File: config.mk
export PLATFORM = ihp-sg13g2
export DESIGN_NAME = trng_collector
export DESIGN_NICKNAME = d
export VERILOG_FILES = /design/src/rtl/trng_collector.sv
export SDC_FILE = /design/constraint.sdc
export NUM_CORES = 1
export LEC_CHECK = 0
export ABC_AREA = 1
export BUFFER_PORTS_ARGS = -buffer_cell sg13g2_buf_4
export CORE_MARGIN = 22
export CORE_UTILIZATION = 45
export CTS_BUF_LIST = sg13g2_buf_4
export CTS_CLUSTER_SIZE = 5
export DETAILED_ROUTE_END_ITERATION = 6
export PLACE_DENSITY = 0.66
export SYNTH_ARGS = -nofsm -noshare
export SYNTH_HDL_FRONTEND = slang
export SYNTH_SLANG_ARGS = --single-unit
File: constraint.sdc
create_clock -name clk -period 2 [get_ports clk]
set_clock_uncertainty 0.2 [all_clocks]
set_input_delay 0.6 -clock clk [delete_from_list [all_inputs] [get_ports clk]]
set_output_delay 0.6 -clock clk [all_outputs]
set_load 0.05 [all_outputs]
File: src/rtl/trng_collector.sv
// -----------------------------------------------------------------------------
// trng_collector
//   Consumer end of the ring-oscillator TRNG. Registers the bus enable onto the
//   TRNG enable and samples the raw TRNG bit on a divided strobe. A
//   repetition-count health test runs on the raw samples. Accepted bits are
//   packed MSB-first into WORD_WIDTH-bit words. Words are handed out through a
//   one-entry valid/ready buffer.
//
//   Optional feature: define TRNG_VON_NEUMANN_EN to debias the raw samples.
//   Samples are taken in pairs: 10 gives 1, 01 gives 0, and 00/11 are
//   discarded. The health test is unaffected.
//
// Ports
//   clk          sampling / system clock
//   reset_n      asynchronous active-low reset
//   enable       collector enable from the bus register
//   trng_en      enable to the TRNG oscillators (enable delayed one cycle)
//   trng_in      raw TRNG bit
//   rdata        random word; held stable while rvalid=1
//   rvalid       rdata holds an unread word
//   rready       consumer accepts the word (pop when rvalid && rready)
//   health_fail  sticky repetition-count failure; cleared by enable=0
// -----------------------------------------------------------------------------
module trng_collector #(
    parameter int WORD_WIDTH = 32,
    parameter int SAMPLE_DIV = 4,
    parameter int REP_LIMIT  = 24
) (
    input  logic                  clk,
    input  logic                  reset_n,
    input  logic                  enable,
    output logic                  trng_en,
    input  logic                  trng_in,
    output logic [WORD_WIDTH-1:0] rdata,
    output logic                  rvalid,
    input  logic                  rready,
    output logic                  health_fail
);

    localparam int DIV_W = $clog2(SAMPLE_DIV);
    localparam int CNT_W = $clog2(WORD_WIDTH + 1);
    localparam int REP_W = $clog2(REP_LIMIT + 1);

    localparam logic [DIV_W-1:0] DIV_LAST = DIV_W'(SAMPLE_DIV - 1);
    localparam logic [CNT_W-1:0] CNT_LAST = CNT_W'(WORD_WIDTH - 1);
    localparam logic [REP_W-1:0] REP_MAX  = REP_W'(REP_LIMIT);

    typedef enum logic [1:0] {
        IDLE,
        COLLECT,
        HOLD,
        FAIL
    } state_t;

    state_t                state_q, state_d;
    logic [DIV_W-1:0]      div_q;
    logic [CNT_W-1:0]      bitcnt_q;
    logic [WORD_WIDTH-1:0] shreg_q;
    logic [REP_W-1:0]      rep_q;
    logic                  prev_q;

    logic                  strobe;
    logic [REP_W-1:0]      rep_nxt;
    logic                  rep_trip;
    logic                  bit_ok;
    logic                  bit_val;

    logic                  sample_en;
    logic                  accept;
    logic                  load;
    logic                  trip;

    // The divider only advances while trng_en is high. It is forced to zero
    // while enable is low, so every enable rising edge restarts it from zero.
    assign strobe = trng_en && (div_q == DIV_LAST);

    // A run starts at 1. The first sample after a clear (rep_q == 0) has no
    // predecessor, so it also starts a new run.
    assign rep_nxt  = ((rep_q != '0) && (trng_in == prev_q)) ? rep_q + REP_W'(1) : REP_W'(1);
    assign rep_trip = (rep_nxt == REP_MAX);

`ifdef TRNG_VON_NEUMANN_EN
    logic vn_have_q;
    logic vn_first_q;

    // A bit is produced only on the second sample of a pair, and only when
    // the two samples differ. The produced bit is the first sample.
    assign bit_ok  = vn_have_q && (vn_first_q != trng_in);
    assign bit_val = vn_first_q;

    always_ff @(posedge clk or negedge reset_n) begin
        if (!reset_n) begin
            vn_have_q  <= 1'b0;
            vn_first_q <= 1'b0;
        end else if (!enable || trip || load) begin
            vn_have_q  <= 1'b0;
        end else if (sample_en) begin
            vn_have_q  <= ~vn_have_q;
            if (!vn_have_q) begin
                vn_first_q <= trng_in;
            end
        end
    end
`else
    assign bit_ok  = 1'b1;
    assign bit_val = trng_in;
`endif

    always_ff @(posedge clk or negedge reset_n) begin
        if (!reset_n) begin
            state_q <= IDLE;
        end else begin
            state_q <= state_d;
        end
    end

    always_comb begin
        state_d   = state_q;
        sample_en = 1'b0;
        accept    = 1'b0;
        load      = 1'b0;
        trip      = 1'b0;
        case (state_q)
            IDLE: begin
                if (enable) begin
                    state_d = COLLECT;
                end
            end
            COLLECT: begin
                if (strobe) begin
                    sample_en = 1'b1;
                    // A health trip wins over a word completing on the same sample.
                    if (rep_trip) begin
                        trip    = 1'b1;
                        state_d = FAIL;
                    end else if (bit_ok) begin
                        accept = 1'b1;
                        if (bitcnt_q == CNT_LAST) begin
                            state_d = HOLD;
                        end
                    end
                end
            end
            HOLD: begin
                if (!rvalid || rready) begin
                    load    = 1'b1;
                    state_d = COLLECT;
                end
            end
            FAIL: begin
                state_d = FAIL;
            end
            default: begin
                state_d = IDLE;
            end
        endcase
        if (!enable) begin
            state_d   = IDLE;
            sample_en = 1'b0;
            accept    = 1'b0;
            load      = 1'b0;
            trip      = 1'b0;
        end
    end

    always_ff @(posedge clk or negedge reset_n) begin
        if (!reset_n) begin
            trng_en     <= 1'b0;
            div_q       <= '0;
            rep_q       <= '0;
            prev_q      <= 1'b0;
            health_fail <= 1'b0;
            bitcnt_q    <= '0;
            shreg_q     <= '0;
            rdata       <= '0;
            rvalid      <= 1'b0;
        end else begin
            trng_en <= enable;

            if (!enable) begin
                div_q <= '0;
            end else if (trng_en) begin
                div_q <= strobe ? '0 : div_q + DIV_W'(1);
            end

            if (!enable) begin
                rep_q  <= '0;
                prev_q <= 1'b0;
            end else if (sample_en) begin
                rep_q  <= rep_nxt;
                prev_q <= trng_in;
            end

            if (!enable) begin
                health_fail <= 1'b0;
            end else if (trip) begin
                health_fail <= 1'b1;
            end

            if (!enable || trip) begin
                bitcnt_q <= '0;
                shreg_q  <= '0;
            end else if (accept) begin
                shreg_q  <= {shreg_q[WORD_WIDTH-2:0], bit_val};
                bitcnt_q <= bitcnt_q + CNT_W'(1);
            end else if (load) begin
                bitcnt_q <= '0;
            end

            // The output buffer ignores enable and FAIL. An unread word stays
            // until it is popped. A load on the same edge as a pop replaces the
            // popped word, so rvalid stays high.
            if (load) begin
                rdata  <= shreg_q;
                rvalid <= 1'b1;
            end else if (rvalid && rready) begin
                rvalid <= 1'b0;
            end
        end
    end

endmodule

File: ihp-sg13g2_excerpts/config.mk
# Excerpt of ihp-sg13g2/config.mk
# A value set with ?= is a default, which the design's own settings replace.
export DONT_USE_CELLS += \
sg13g2_lgcp_1 \
sg13g2_sighold \
sg13g2_slgcp_1 \
sg13g2_dfrbp_2
export IO_PLACER_V ?= Metal2
export IO_PLACER_H ?= Metal3
export MIN_ROUTING_LAYER    ?= Metal2
export MAX_ROUTING_LAYER    ?= Metal5
File: ihp-sg13g2_excerpts/tech.lef
# Excerpt of ihp-sg13g2/lef/sg13g2_tech.lef
LAYER Metal2
  TYPE ROUTING ;
  DIRECTION VERTICAL ;
  PITCH 0.48 ;
  WIDTH 0.20 ;
END Metal2
LAYER Metal3
  TYPE ROUTING ;
  DIRECTION HORIZONTAL ;
  PITCH 0.42 ;
  WIDTH 0.20 ;
END Metal3
LAYER Metal4
  TYPE ROUTING ;
  DIRECTION VERTICAL ;
  PITCH 0.48 ;
  WIDTH 0.20 ;
END Metal4
LAYER Metal5
  TYPE ROUTING ;
  DIRECTION HORIZONTAL ;
  PITCH 0.42 ;
  WIDTH 0.20 ;
END Metal5
# Excerpt of ihp-sg13g2/lef/sg13g2_stdcell.lef
SITE CoreSite
  CLASS CORE ;
  SIZE 0.48 BY 3.78 ;
END CoreSite
File: ihp-sg13g2_excerpts/setRC.tcl
# Excerpt of ihp-sg13g2/setRC.tcl
# kohm/um and pF/um, for estimates until the routed wires are extracted.
set_layer_rc -layer Metal2 -resistance 2.53519E-03 -capacitance 1.69121E-04
set_layer_rc -layer Metal3 -resistance 1.54329E-03 -capacitance 1.82832E-04
set_layer_rc -layer Metal4 -resistance 6.31424E-04 -capacitance 1.66454E-04
set_layer_rc -layer Metal5 -resistance 6.84051E-04 -capacitance 8.57431E-05
set_wire_rc -signal -resistance 2.07259E-03 -capacitance 1.73072E-04
set_wire_rc -clock -resistance 2.48603E-03 -capacitance 1.44812E-04
File: ihp-sg13g2_excerpts/cells.lib
/* An excerpt, not the whole library; the values are those that the flow read. It holds, for a
   selection of cell families, the type with the most instances after synthesis (run 1). It also
   covers part of the worst setup path after synthesis (run 1). Some of that path's arcs have their
   delay table, in full. Further tables are examples, with their first few index points only. Other
   cells, attributes and tables are omitted. */
/* ihp-sg13g2/lib/sg13g2_stdcell_typ_1p20V_25C.lib */
library (sg13g2_stdcell_typ_1p20V_25C) {
  delay_model : table_lookup;
  capacitive_load_unit (1,pf);
  leakage_power_unit : "1pW";
  time_unit : "1ns";
  voltage_unit : "1V";
  input_threshold_pct_fall : 50;
  input_threshold_pct_rise : 50;
  nom_temperature : 25;
  nom_voltage : 1.2;
  output_threshold_pct_fall : 50;
  output_threshold_pct_rise : 50;
  slew_lower_threshold_pct_fall : 20;
  slew_lower_threshold_pct_rise : 20;
  slew_upper_threshold_pct_fall : 80;
  slew_upper_threshold_pct_rise : 80;
  operating_conditions (sg13g2_stdcell_typ_1p20V_25C) {
    process : 1;
    temperature : 25;
    voltage : 1.2;
  }
  lu_table_template (TIMING_DELAY_7x7ds1) {
    variable_1 : input_net_transition;
    variable_2 : total_output_net_capacitance;
  }
  power_lut_template (passive_POWER_7x1ds1) {
    variable_1 : input_transition_time;
  }
  cell (sg13g2_dfrbpq_1) {
    area : 48.9888;
    cell_leakage_power : 510.516;
    pin (Q) {
      direction : "output";
      function : "IQ";
    }
    pin (CLK) {
      direction : "input";
      capacitance : 0.00276968;
      internal_power () {
        rise_power (passive_POWER_7x1ds1) {
          index_1 ("0.0186, 0.0966, 0.174");
          values ( \
            "0.0110468, 0.0106605, 0.0106869" \
          );
        }
      }
    }
    pin (D) {
      direction : "input";
      capacitance : 0.00141962;
    }
    pin (RESET_B) {
      direction : "input";
      capacitance : 0.00508666;
    }
    ff (IQ,IQN) {
      clear : "RESET_B'";
      clocked_on : "CLK";
      next_state : "D";
    }
  }
  cell (sg13g2_inv_1) {
    area : 5.4432;
    cell_leakage_power : 63.0032;
    pin (Y) {
      direction : "output";
      function : "!(A)";
      timing () {
        related_pin : "A";
        timing_sense : negative_unate;
        timing_type : combinational;
        cell_fall (TIMING_DELAY_7x7ds1) {
          index_1 ("0.0186, 0.0966, 0.174, 0.3294, 0.6408, 1.263, 2.5074");
          index_2 ("0.001, 0.0234, 0.039, 0.0648, 0.108, 0.18, 0.3");
          values ( \
            "0.0198838, 0.0721482, 0.106608, 0.163526, 0.258838, 0.417664, 0.68239", \
            "0.0396842, 0.11785, 0.155482, 0.21366, 0.309006, 0.467732, 0.732414", \
            "0.0504068, 0.151895, 0.196172, 0.259858, 0.357974, 0.517016, 0.781368", \
            "0.0639681, 0.20284, 0.259958, 0.33725, 0.447722, 0.613551, 0.87889", \
            "0.0825663, 0.278092, 0.355484, 0.457674, 0.59548, 0.788178, 1.07181", \
            "0.10692, 0.382434, 0.493138, 0.633677, 0.820791, 1.06594, 1.40599", \
            "0.138582, 0.518518, 0.678865, 0.883179, 1.1421, 1.4823, 1.92415" \
          );
        }
      }
    }
    pin (A) {
      direction : "input";
      capacitance : 0.00286745;
    }
  }
  cell (sg13g2_nand2_1) {
    area : 7.2576;
    cell_leakage_power : 81.2456;
    pin (Y) {
      direction : "output";
      function : "!(A*B)";
      timing () {
        related_pin : "A";
        timing_sense : negative_unate;
        timing_type : combinational;
        cell_fall (TIMING_DELAY_7x7ds1) {
          index_1 ("0.0186, 0.0966, 0.174, 0.3294, 0.6408, 1.263, 2.5074");
          index_2 ("0.001, 0.0234, 0.039, 0.0648, 0.108, 0.18, 0.3");
          values ( \
            "0.0301493, 0.124142, 0.187883, 0.29313, 0.469409, 0.762919, 1.25192", \
            "0.0529312, 0.165599, 0.230177, 0.335584, 0.511926, 0.805905, 1.2946", \
            "0.0657727, 0.201198, 0.27019, 0.377409, 0.55381, 0.84744, 1.33675", \
            "0.083334, 0.257155, 0.338092, 0.455491, 0.636576, 0.930417, 1.41947", \
            "0.108238, 0.339725, 0.442995, 0.58445, 0.789091, 1.09727, 1.58804", \
            "0.142924, 0.458353, 0.594399, 0.778627, 1.03151, 1.38982, 1.91688", \
            "0.191579, 0.617376, 0.80621, 1.05328, 1.38733, 1.84044, 2.47157" \
          );
        }
      }
    }
    pin (A) {
      direction : "input";
      capacitance : 0.00288593;
    }
    pin (B) {
      direction : "input";
      capacitance : 0.00297812;
    }
  }
  cell (sg13g2_nor2_1) {
    area : 7.2576;
    cell_leakage_power : 82.9235;
    pin (Y) {
      direction : "output";
      function : "!(A+B)";
    }
    pin (A) {
      direction : "input";
      capacitance : 0.00304068;
    }
    pin (B) {
      direction : "input";
      capacitance : 0.00291906;
    }
  }
  cell (sg13g2_nor3_1) {
    area : 9.072;
    pin (Y) {
      direction : "output";
      function : "!(A+B+C)";
      timing () {
        related_pin : "B";
        timing_sense : negative_unate;
        timing_type : combinational;
        cell_rise (TIMING_DELAY_7x7ds1) {
          index_1 ("0.0186, 0.0966, 0.174, 0.3294, 0.6408, 1.263, 2.5074");
          index_2 ("0.001, 0.0234, 0.039, 0.0648, 0.108, 0.18, 0.3");
          values ( \
            "0.0713288, 0.270165, 0.406929, 0.632144, 1.00944, 1.63824, 2.68612", \
            "0.0964829, 0.298894, 0.436026, 0.66196, 1.03993, 1.66866, 2.71678", \
            "0.112423, 0.325133, 0.462346, 0.688677, 1.06671, 1.69619, 2.74478", \
            "0.133441, 0.375226, 0.51581, 0.743072, 1.12124, 1.75103, 2.80035", \
            "0.161297, 0.45986, 0.614888, 0.851935, 1.23404, 1.86441, 2.91316", \
            "0.203621, 0.587076, 0.772111, 1.03961, 1.44614, 2.08793, 3.13766", \
            "0.268895, 0.768212, 1.00489, 1.33168, 1.80298, 2.50073, 3.58586" \
          );
        }
      }
    }
    pin (A) {
      direction : "input";
      capacitance : 0.00301098;
    }
    pin (B) {
      direction : "input";
      capacitance : 0.00302226;
    }
    pin (C) {
      direction : "input";
      capacitance : 0.00289876;
    }
  }
  cell (sg13g2_o21ai_1) {
    area : 9.072;
    cell_leakage_power : 126.64;
    pin (Y) {
      direction : "output";
      function : "!((A1+A2)*B1)";
    }
    pin (A1) {
      direction : "input";
      capacitance : 0.00337155;
    }
    pin (A2) {
      direction : "input";
      capacitance : 0.0033406;
    }
    pin (B1) {
      direction : "input";
      capacitance : 0.00320963;
    }
  }
}
==> Use of the excerpt's cells after synthesis (run 1) <==
{ "synth_cell_usage": {"columns": ["cell", "n", "total_area_um2"], "rows": [
  ["dfrbpq_1", 83, 4066.1],
  ["o21ai_1", 73, 662.3],
  ["nand2_1", 59, 428.2],
  ["inv_1", 50, 272.2],
  ["nor2_1", 15, 108.9],
  ["nor3_1", 3, 27.2],
  ["types not in the excerpt (14)", 72, 742.1],
  ["all cells", 355, 6306.9]
]} }

==> Cell delays on the worst setup path before layout (run 1) <==
Ideal clock, no wire load.
{ "synth_path_start": {"kind": "input-to-reg", "input_arrival_ns": 0.6000} }
{ "synth_arcs": {"columns": ["cell", "pins", "edges", "in_slew_ns", "load_pF", "cell_delay_ns"], "rows": [
  ["buf_4", "A -> X", "rise -> rise", 0.0000, 0.0267, 0.0818],
  ["inv_1", "A -> Y", "rise -> fall", 0.0429, 0.0180, 0.0720],
  ["nor3_1", "B -> Y", "fall -> rise", 0.0640, 0.0061, 0.1315],
  ["nand2_1", "A -> Y", "rise -> fall", 0.1179, 0.0086, 0.0970],
  ["buf_4", "A -> X", "fall -> fall", 0.0764, 0.0271, 0.1084],
  ["buf_2", "A -> X", "fall -> fall", 0.0370, 0.0315, 0.1108],
  ["o21ai_1", "A2 -> Y", "fall -> rise", 0.0602, 0.0014, 0.0771]
]} }
{ "synth_path_end": {"arrival_ns": 1.2787, "required_ns": 1.6721, "setup_slack_ns": 0.3934} }

==> results.txt, run 1 <==
----------------------------------------------------
[Status]
  Run status ... complete, but fails checks
  Failing checks ... max-fanout violations

[Final layout]
  Post-layout instance area ... roughly 7400 sq um
  Area Growth Syn to Fin ... 17.3%
  Fillers ... about 760
  Total Nets Final ... 450
  Antenna diode instance count ... 0
  Fraction of final layout cells with drive strength greater than 1 ... 17.5%
  Footprint of the multi-input gates ... 1780 sq um
  Sequential standard cell area ... between 4000 and 5000 sq um

[GRT]
  Sum of overflow across all layers after global routing ... 0
  Highest-utilization routing layer at the global route stage ... Metal2
  Metal2 GRT Util ... approximately 14%
  Number of global-route vias before repair ... between 2000 and 3000
  Antenna violations before repair ... 0
  Metal4 capacity usage during global routing ... 0%
  Pin count of the biggest net entering global routing ... 17
  All-Layer GR Usage ... under 10%
  GR Layer Usage Metal3 ... a little under a tenth
  First-pass GRT wire length ... about 17000 microns

[Yosys]
  Part of the Yosys area used for sequential elements ... 64.5%
  Combined area of all synthesized cells ... 6310 sq um
  Average instance area after synthesis ... 17.8 sq um
  Synth area leader ... sg13g2_dfrbpq_1
  Most repeated cell in the gate-level netlist after synthesis ... sg13g2_dfrbpq_1
  Count of mapped cells out of synthesis ... between 300 and 400
  Share of the synthesized area in the top cell type ... 64.5%
  Count of unique library cells instantiated by Yosys ... 20
  Post-Syn Nets ... between 300 and 400
  Yosys synthesis warning count ... 1
  Synth area leaders ... sg13g2_dfrbpq_1, sg13g2_o21ai_1, sg13g2_nand2_1, sg13g2_inv_1, sg13g2_nand3_1
  Leading post-synthesis cells by instance count ... sg13g2_dfrbpq_1, sg13g2_o21ai_1, sg13g2_nand2_1, sg13g2_inv_1, sg13g2_nand3_1
  Flops & latches, synth ... 83
  Most frequently used flop master after synthesis ... sg13g2_dfrbpq_1

[Floorplanning]
  Total number of placement rows ... 31
  Die area ... 26400 sq um
  Height of the chip ... between 150 and 200 microns
  Number of tap cells inserted ... 0
  Initial core utilization ... 45.6%
  Core box area ... 13800 sq um
  Width of the chip ... between 150 and 200 microns
  I/O pin cnt ... 40

[Route]
  Wire length on Metal3 ... 4490 microns
  Routed length on Metal4 ... between 70 and 80 microns
  Routed wirelength normalized by instance count ... roughly 22 microns
  Count of TritonRoute iterations in the first routing pass ... 4
  1st-iter DRT viols ... 95
  Antenna Nets Post-Route ... 0
  Total via count in the routed design ... 2550
  Wirelength, routed ... around 10000 microns
  DRC violation count after routing ... 0
  WL Metal2 ... roughly 5500 microns
  Avg Vias per Cell ... about 5.6

[CTS]
  Number of setup buffers added after CTS ... 0
  Number of cells upsized or downsized after cts ... 0
  Sink count of the clock tree ... 83
  Cts-stage hold buffer count ... 0
  Worst-Skew Late Latency ... approximately 290 ps
  Cts bufs inserted ... 17
  Clock Pin Slew Worst Setup and Hold Paths ... roughly 40 ps
  Depth of the CTS H-tree ... 4
  TritonCTS clock tree ... done
  Longest Clk Path Bufs ... 2
  Root cell of the clock tree ... sg13g2_buf_4

[Pwr]
  Power density over the cells ... between 600 and 700 nW/um^2
  Total power consumption of the routed design ... approximately 4.7 mW
  Leakage dissipation ... ~440 nW
  Worst IR drop on VDD ... ~0.0044 V

[Place]
  IO buf count ... 39
  HPWL Detailed ... between 7000 and 8000 microns
  Area after detailed placement ... just over 7000 sq um
  Final weighted congestion of routability-driven global placement ... just under 0.5

[Setup path]
  Crit. End Element ... flip-flop
  Startpoint types ... flip-flop
  Reg-to-reg setup timing slack ... approximately 370 ps
  Required time worst endpoint ... around 2000 ps
  Largest fanout on the critical path ... 8
  Type of the worst setup path ... reg2reg
  WP data arrival ... roughly 1600 ps
  Critical path startpoint ... state_q[0]
  Startpoint of the worst-slack reg-to-reg timing path ... state_q[0]

[STA]
  Final sum of negative setup slack ... 0 ps
  Count of endpoints failing setup in the final report ... 0
  Fin crit period ... between 1500 and 2000 ps
  Highest Clock Rate ... 0.613 GHz
  Worst-margin pin slew ... 245 ps
  Worst rel slew slack ... 90.2%
  Number of max-fanout violations in the final report ... 1
  Hold Violations, Final ... 0
  RSZ-0062 raised after global routing ... false
  Final count of pins violating max slew ... 0
  Fin crit share ... ~82%

[Hold path]
  Startpoint of the tightest hold check path ... rdata[5]
  Worst hold path type ... reg2reg

[Flow run]
  Reported max-cap violation count ... 0

----------------------------------------------------
[path summary, 6_finish.rpt]
check                              end  depth (start not counted)
max reg2reg                 shreg_q[4]                          7
min                           rdata[5]                          2
min in group asynchronous    rdata[25]                          1
max in group asynchronous  shreg_q[31]                          3
min reg2reg                   rdata[5]                          2
max                         shreg_q[4]                          7
[per-stage QoR]
stage	worst slack (ps)	utilization (%)	cells	hold slack [ps]
floorplan	393	-	355	66.2
finish	369	53.4	456	93.6
detailed placement	152	51.2	426	78.0
global placement	159	51.2	426	71.4
global route	220	53.4	456	105
CTS	355	53.4	456	92.3
[final cells by class]
| class | count | area share [%] |
|---|---|---|
| inverters | 51 | 3.78 |
| multi-input cells | 205 | 24.1 |
| clock buffers | 17 | 3.34 |
| flip-flops and latches | 83 | 55.0 |
| clock inverters | 13 | 0.957 |
| repair buffers | 87 | 12.8 |
[worst max-delay path, stage by stage, from the launching register on]
cell and delay [ps]:
sg13g2_dfrbpq_1 200, sg13g2_nor2b_2 140, sg13g2_nand3_1 230, sg13g2_nand2_2 170
sg13g2_buf_1 180, sg13g2_buf_1 200, sg13g2_nand3_1 130, sg13g2_o21ai_1 60
[flip-flops by register name (all words and copies together) (netlist names)]
name         cells
rdata           32
health_fail      1
trng_en          1
rep_q            5
bitcnt_q         6
prev_q           1
rvalid           1
shreg_q         32
state_q          2
div_q            2
[kinds of logic after synthesis]
kind of cell           synth area share, %
XOR/XNOR                             0.921
AND/OR/NAND/NOR                       15.3
buffers and inverters                 7.25
AO/OA/AOI/OAI                         12.1
flip-flops                            64.5
[placed cells by master, fill, tap and decap left out]
cell type        count
sg13g2_dfrbpq_1     83
sg13g2_o21ai_1      73
sg13g2_inv_1        63
sg13g2_nand2_1      59
sg13g2_buf_4        57
sg13g2_buf_1        40
sg13g2_nand3_1      19
sg13g2_nor2_1       15
sg13g2_nand2_2      13
sg13g2_a21oi_1      11
sg13g2_buf_2         6
sg13g2_xnor2_1       4
sg13g2_nor3_1        3
sg13g2_nor2b_1       3
sg13g2_nand2b_1      2
sg13g2_nor2b_2       1
sg13g2_nand4_1       1
sg13g2_nor3_2        1
sg13g2_inv_2         1
sg13g2_buf_8         1
[layer usage]
layer   part of all wire, %  vias to the layer above
Metal5                    0                        -
Metal4                 0.72                        0
Metal1                    -                     1403
Metal2                   55                     1123
Metal3                   45                       24
[power breakdown]
group          switching (mW)  internal [mW]
sequential              0.128           2.70
clock                   0.364          0.329
combinational           0.742          0.405
(Power assumes the default switching activity.)
==> inputs of run 2 (changes only) <==
Settings changed: PLACE_DENSITY 0.66 to 0.69.
Clock period 2 ns to 1.4 ns, I/O delays scaled along.
==> results.txt, run 2 (synthesized netlist as in run 1, its figures left out) <==
----------------------------------------------------
[Setup path]
  Critical-path cell list ... nor2b_2 > nand3_1 > nand2_2 > buf_8 > buf_4 > buf_2 > nand3_1 > o21ai_1
  Capture point of the worst reg-to-reg path ... shreg_q[4]
  Crit. End Element ... flip-flop
  Reg-to-reg setup timing slack ... 50 ps
  Critical path startpoint ... state_q[0]
  Type of the worst setup path ... reg2reg
  Combined buffer and inverter count along the critical path ... 3
  Cell family with most CP delay ... simple AND/OR/NAND/NOR gates
  Last element of the critical path ... shreg_q[4]
  Largest fanout on the critical path ... 8
  Startpoint of the worst-slack reg-to-reg timing path ... state_q[0]
  Crit path depth ... 8
  Cell with the most instances on the worst path ... sg13g2_nand3_1
  WP data arrival ... approximately 1300 ps
  Slowest stage cell, crit path ... sg13g2_dfrbpq_2
  Startpoint types ... flip-flop
  FF-to-FF path depth ... 8
  Delay contributed by the slowest stage of the critical path ... around 200 ps
  Required time worst endpoint ... ~1400 ps

[Flow run]
  Reported max-cap violation count ... 0

[Route]
  Routed length on Metal4 ... around 70 microns
  Wire length on Metal3 ... between 4000 and 5000 microns
  1st-iter DRT viols ... roughly 170
  WL Metal2 ... between 5000 and 6000 microns
  Total via count in the routed design ... around 2600
  Avg Vias per Cell ... around 5.5
  DRC violation count after routing ... 0
  Routed wirelength normalized by instance count ... between 20 and 25 microns
  Count of TritonRoute iterations in the first routing pass ... 4
  Antenna Nets Post-Route ... 0
  Wirelength, routed ... about 10000 microns

[Pwr]
  Leakage dissipation ... roughly 420 nW
  Combinational fraction of design power ... between 20% and 30%
  Fraction of power spent switching nets ... between 20% and 30%
  Total power consumption of the routed design ... roughly 6.8 mW
  Worst IR drop on VDD ... around 0.010 V
  Power density over the cells ... between 800 and 900 nW/um^2
  Switching power of the nets ... ~1.8 mW
  Proportion of power drawn by flip-flops and latches ... roughly three fifths
  Share of total power in the clock network ... between 10% and 20%
  Internal Pwr Total ... about 5 mW

[Final layout]
  Most used cells in the layout excluding fill and tap cells ... sg13g2_dfrbpq_1, sg13g2_buf_4, sg13g2_o21ai_1, sg13g2_inv_1, sg13g2_nand2_1
  Antenna diode instance count ... 0
  Regs by FF count ... rdata: 32 flops, shreg_q: 32 flops, bitcnt_q: 6 flops
  Sequential standard cell area ... between 4000 and 5000 sq um
  Footprint of the multi-input gates ... 1810 sq um
  Leading cell type in the layout, fill and taps excluded ... sg13g2_dfrbpq_1
  Total Nets Final ... 476
  Fillers ... about 760
  Fraction of final layout cells with drive strength greater than 1 ... 24.2%
  Area Growth Syn to Fin ... 24.1%
  Utilization of the core after routing ... between 50% and 60%

[CTS]
  Clock Pin Slew Worst Setup and Hold Paths ... 50 ps
  Worst-Skew Late Latency ... just under 300 ps
  Cts-stage hold buffer count ... 0
  Root cell of the clock tree ... sg13g2_buf_4
  Longest Clk Path Bufs ... 2
  Cts bufs inserted ... 17
  Sink count of the clock tree ... slightly above 80
  Depth of the CTS H-tree ... 4
  TritonCTS clock tree ... done

[STA]
  Final count of pins violating max slew ... 0
  Hold Violations, Final ... 0
  Number of max-fanout violations in the final report ... 1
  Worst-margin pin slew ... 194 ps
  Setup slack after layout ... around 55 ps
  Count of endpoints failing setup in the final report ... 0
  RSZ-0062 raised after global routing ... true
  Fin crit share ... between 90% and 100%
  Highest Clock Rate ... about 0.74 GHz
  Fin crit period ... 1350 ps
  Final sum of negative setup slack ... 0 ps
  Worst rel slew slack ... between 90% and 100%

[Floorplanning]
  Initial core utilization ... between 40% and 50%
  Die area ... 26400 sq um
  I/O pin cnt ... 40
  Number of tap cells inserted ... 0
  Core box area ... 13800 sq um
  Total number of placement rows ... 31
  Width of the chip ... ~160 microns
  Height of the chip ... 162 microns

[Status]
  Run status ... complete, but fails checks
  Failing checks ... max-fanout violations

[Place]
  Post-Place Worst Slack ... -155 ps
  Final weighted congestion of routability-driven global placement ... 0.486
  HPWL Detailed ... approximately 7800 microns
  IO buf count ... 39

[GRT]
  All-Layer GR Usage ... 5.67%
  Number of global-route vias before repair ... ~2800
  Sum of overflow across all layers after global routing ... 0
  Pin count of the biggest net entering global routing ... 17
  First-pass GRT wire length ... 17000 microns
  Antenna violations before repair ... 0

[Hold path]
  Worst hold path type ... reg2reg

----------------------------------------------------
-- run 2: power by group through the flow --
stage | clock network [mW] | registers [mW] | logic [mW]
2_1_floorplan | 0 | 4.72 | 0.307
3_3_place_gp | 0 | 4.07 | 1.70
3_5_place_dp | 0 | 4.08 | 1.72
4_1_cts | 1.06 | 4.04 | 1.73
5_1_grt | 1.15 | 4.06 | 1.85
6_report | 1.03 | 4.03 | 1.72
-- run 2: cell type report --
type | instances | share of cell area, %
Sequential cell | 83 | 52.0
Multi-Input combinational cell | 205 | 23.1
Timing Repair Buffer | 113 | 17.2
Inverter | 51 | 3.57
Clock buffer | 17 | 3.15
Clock inverter | 15 | 1.04
-- run 2: tightest hold or removal path: stages, from the launching register on --
cell	delay, ps
sg13g2_dfrbpq_1	180
sg13g2_nand2_1	40
sg13g2_o21ai_1	40
-- run 2: routing by layer --
| layer | up-vias | part of all wire, % | GRT usage, % |
|---|---|---|---|
| Metal1 | 1455 | - | - |
| Metal2 | 1177 | 54 | 14.3 |
| Metal3 | 13 | 45 | 9.03 |
| Metal4 | 0 | 0.68 | 0 |
| Metal5 | - | 0 | 0 |
-- run 2: what timing repair did --
action / 4_1_cts / 5_1_grt
setup buffers: 0 / 4
endpoints found under the setup margin: 0 / 12
gates resized for setup: 0 / 7
-- run 2: worst min path at each step --
stage / startpoint / end / cells past startpoint
after floorplan: bitcnt_q[2] / bitcnt_q[2] / 2
after global placement: shreg_q[30] / shreg_q[31] / 2
after detailed placement: shreg_q[18] / shreg_q[19] / 2
after CTS: shreg_q[6] / shreg_q[7] / 2
after global routing: shreg_q[6] / shreg_q[7] / 2
final: shreg_q[27] / shreg_q[28] / 2
-- run 2: metrics by stage --
step | cells | instance area, sq um | hold WS (ps)
6_report | 484 | 7830 | 88.2
5_1_grt | 484 | 7830 | 94.2
4_1_cts | 480 | 7770 | 87.9
3_5_place_dp | 448 | 7440 | 79.2
3_3_place_gp | 448 | 7440 | 71.5
2_1_floorplan | 355 | 6320 | 66.2
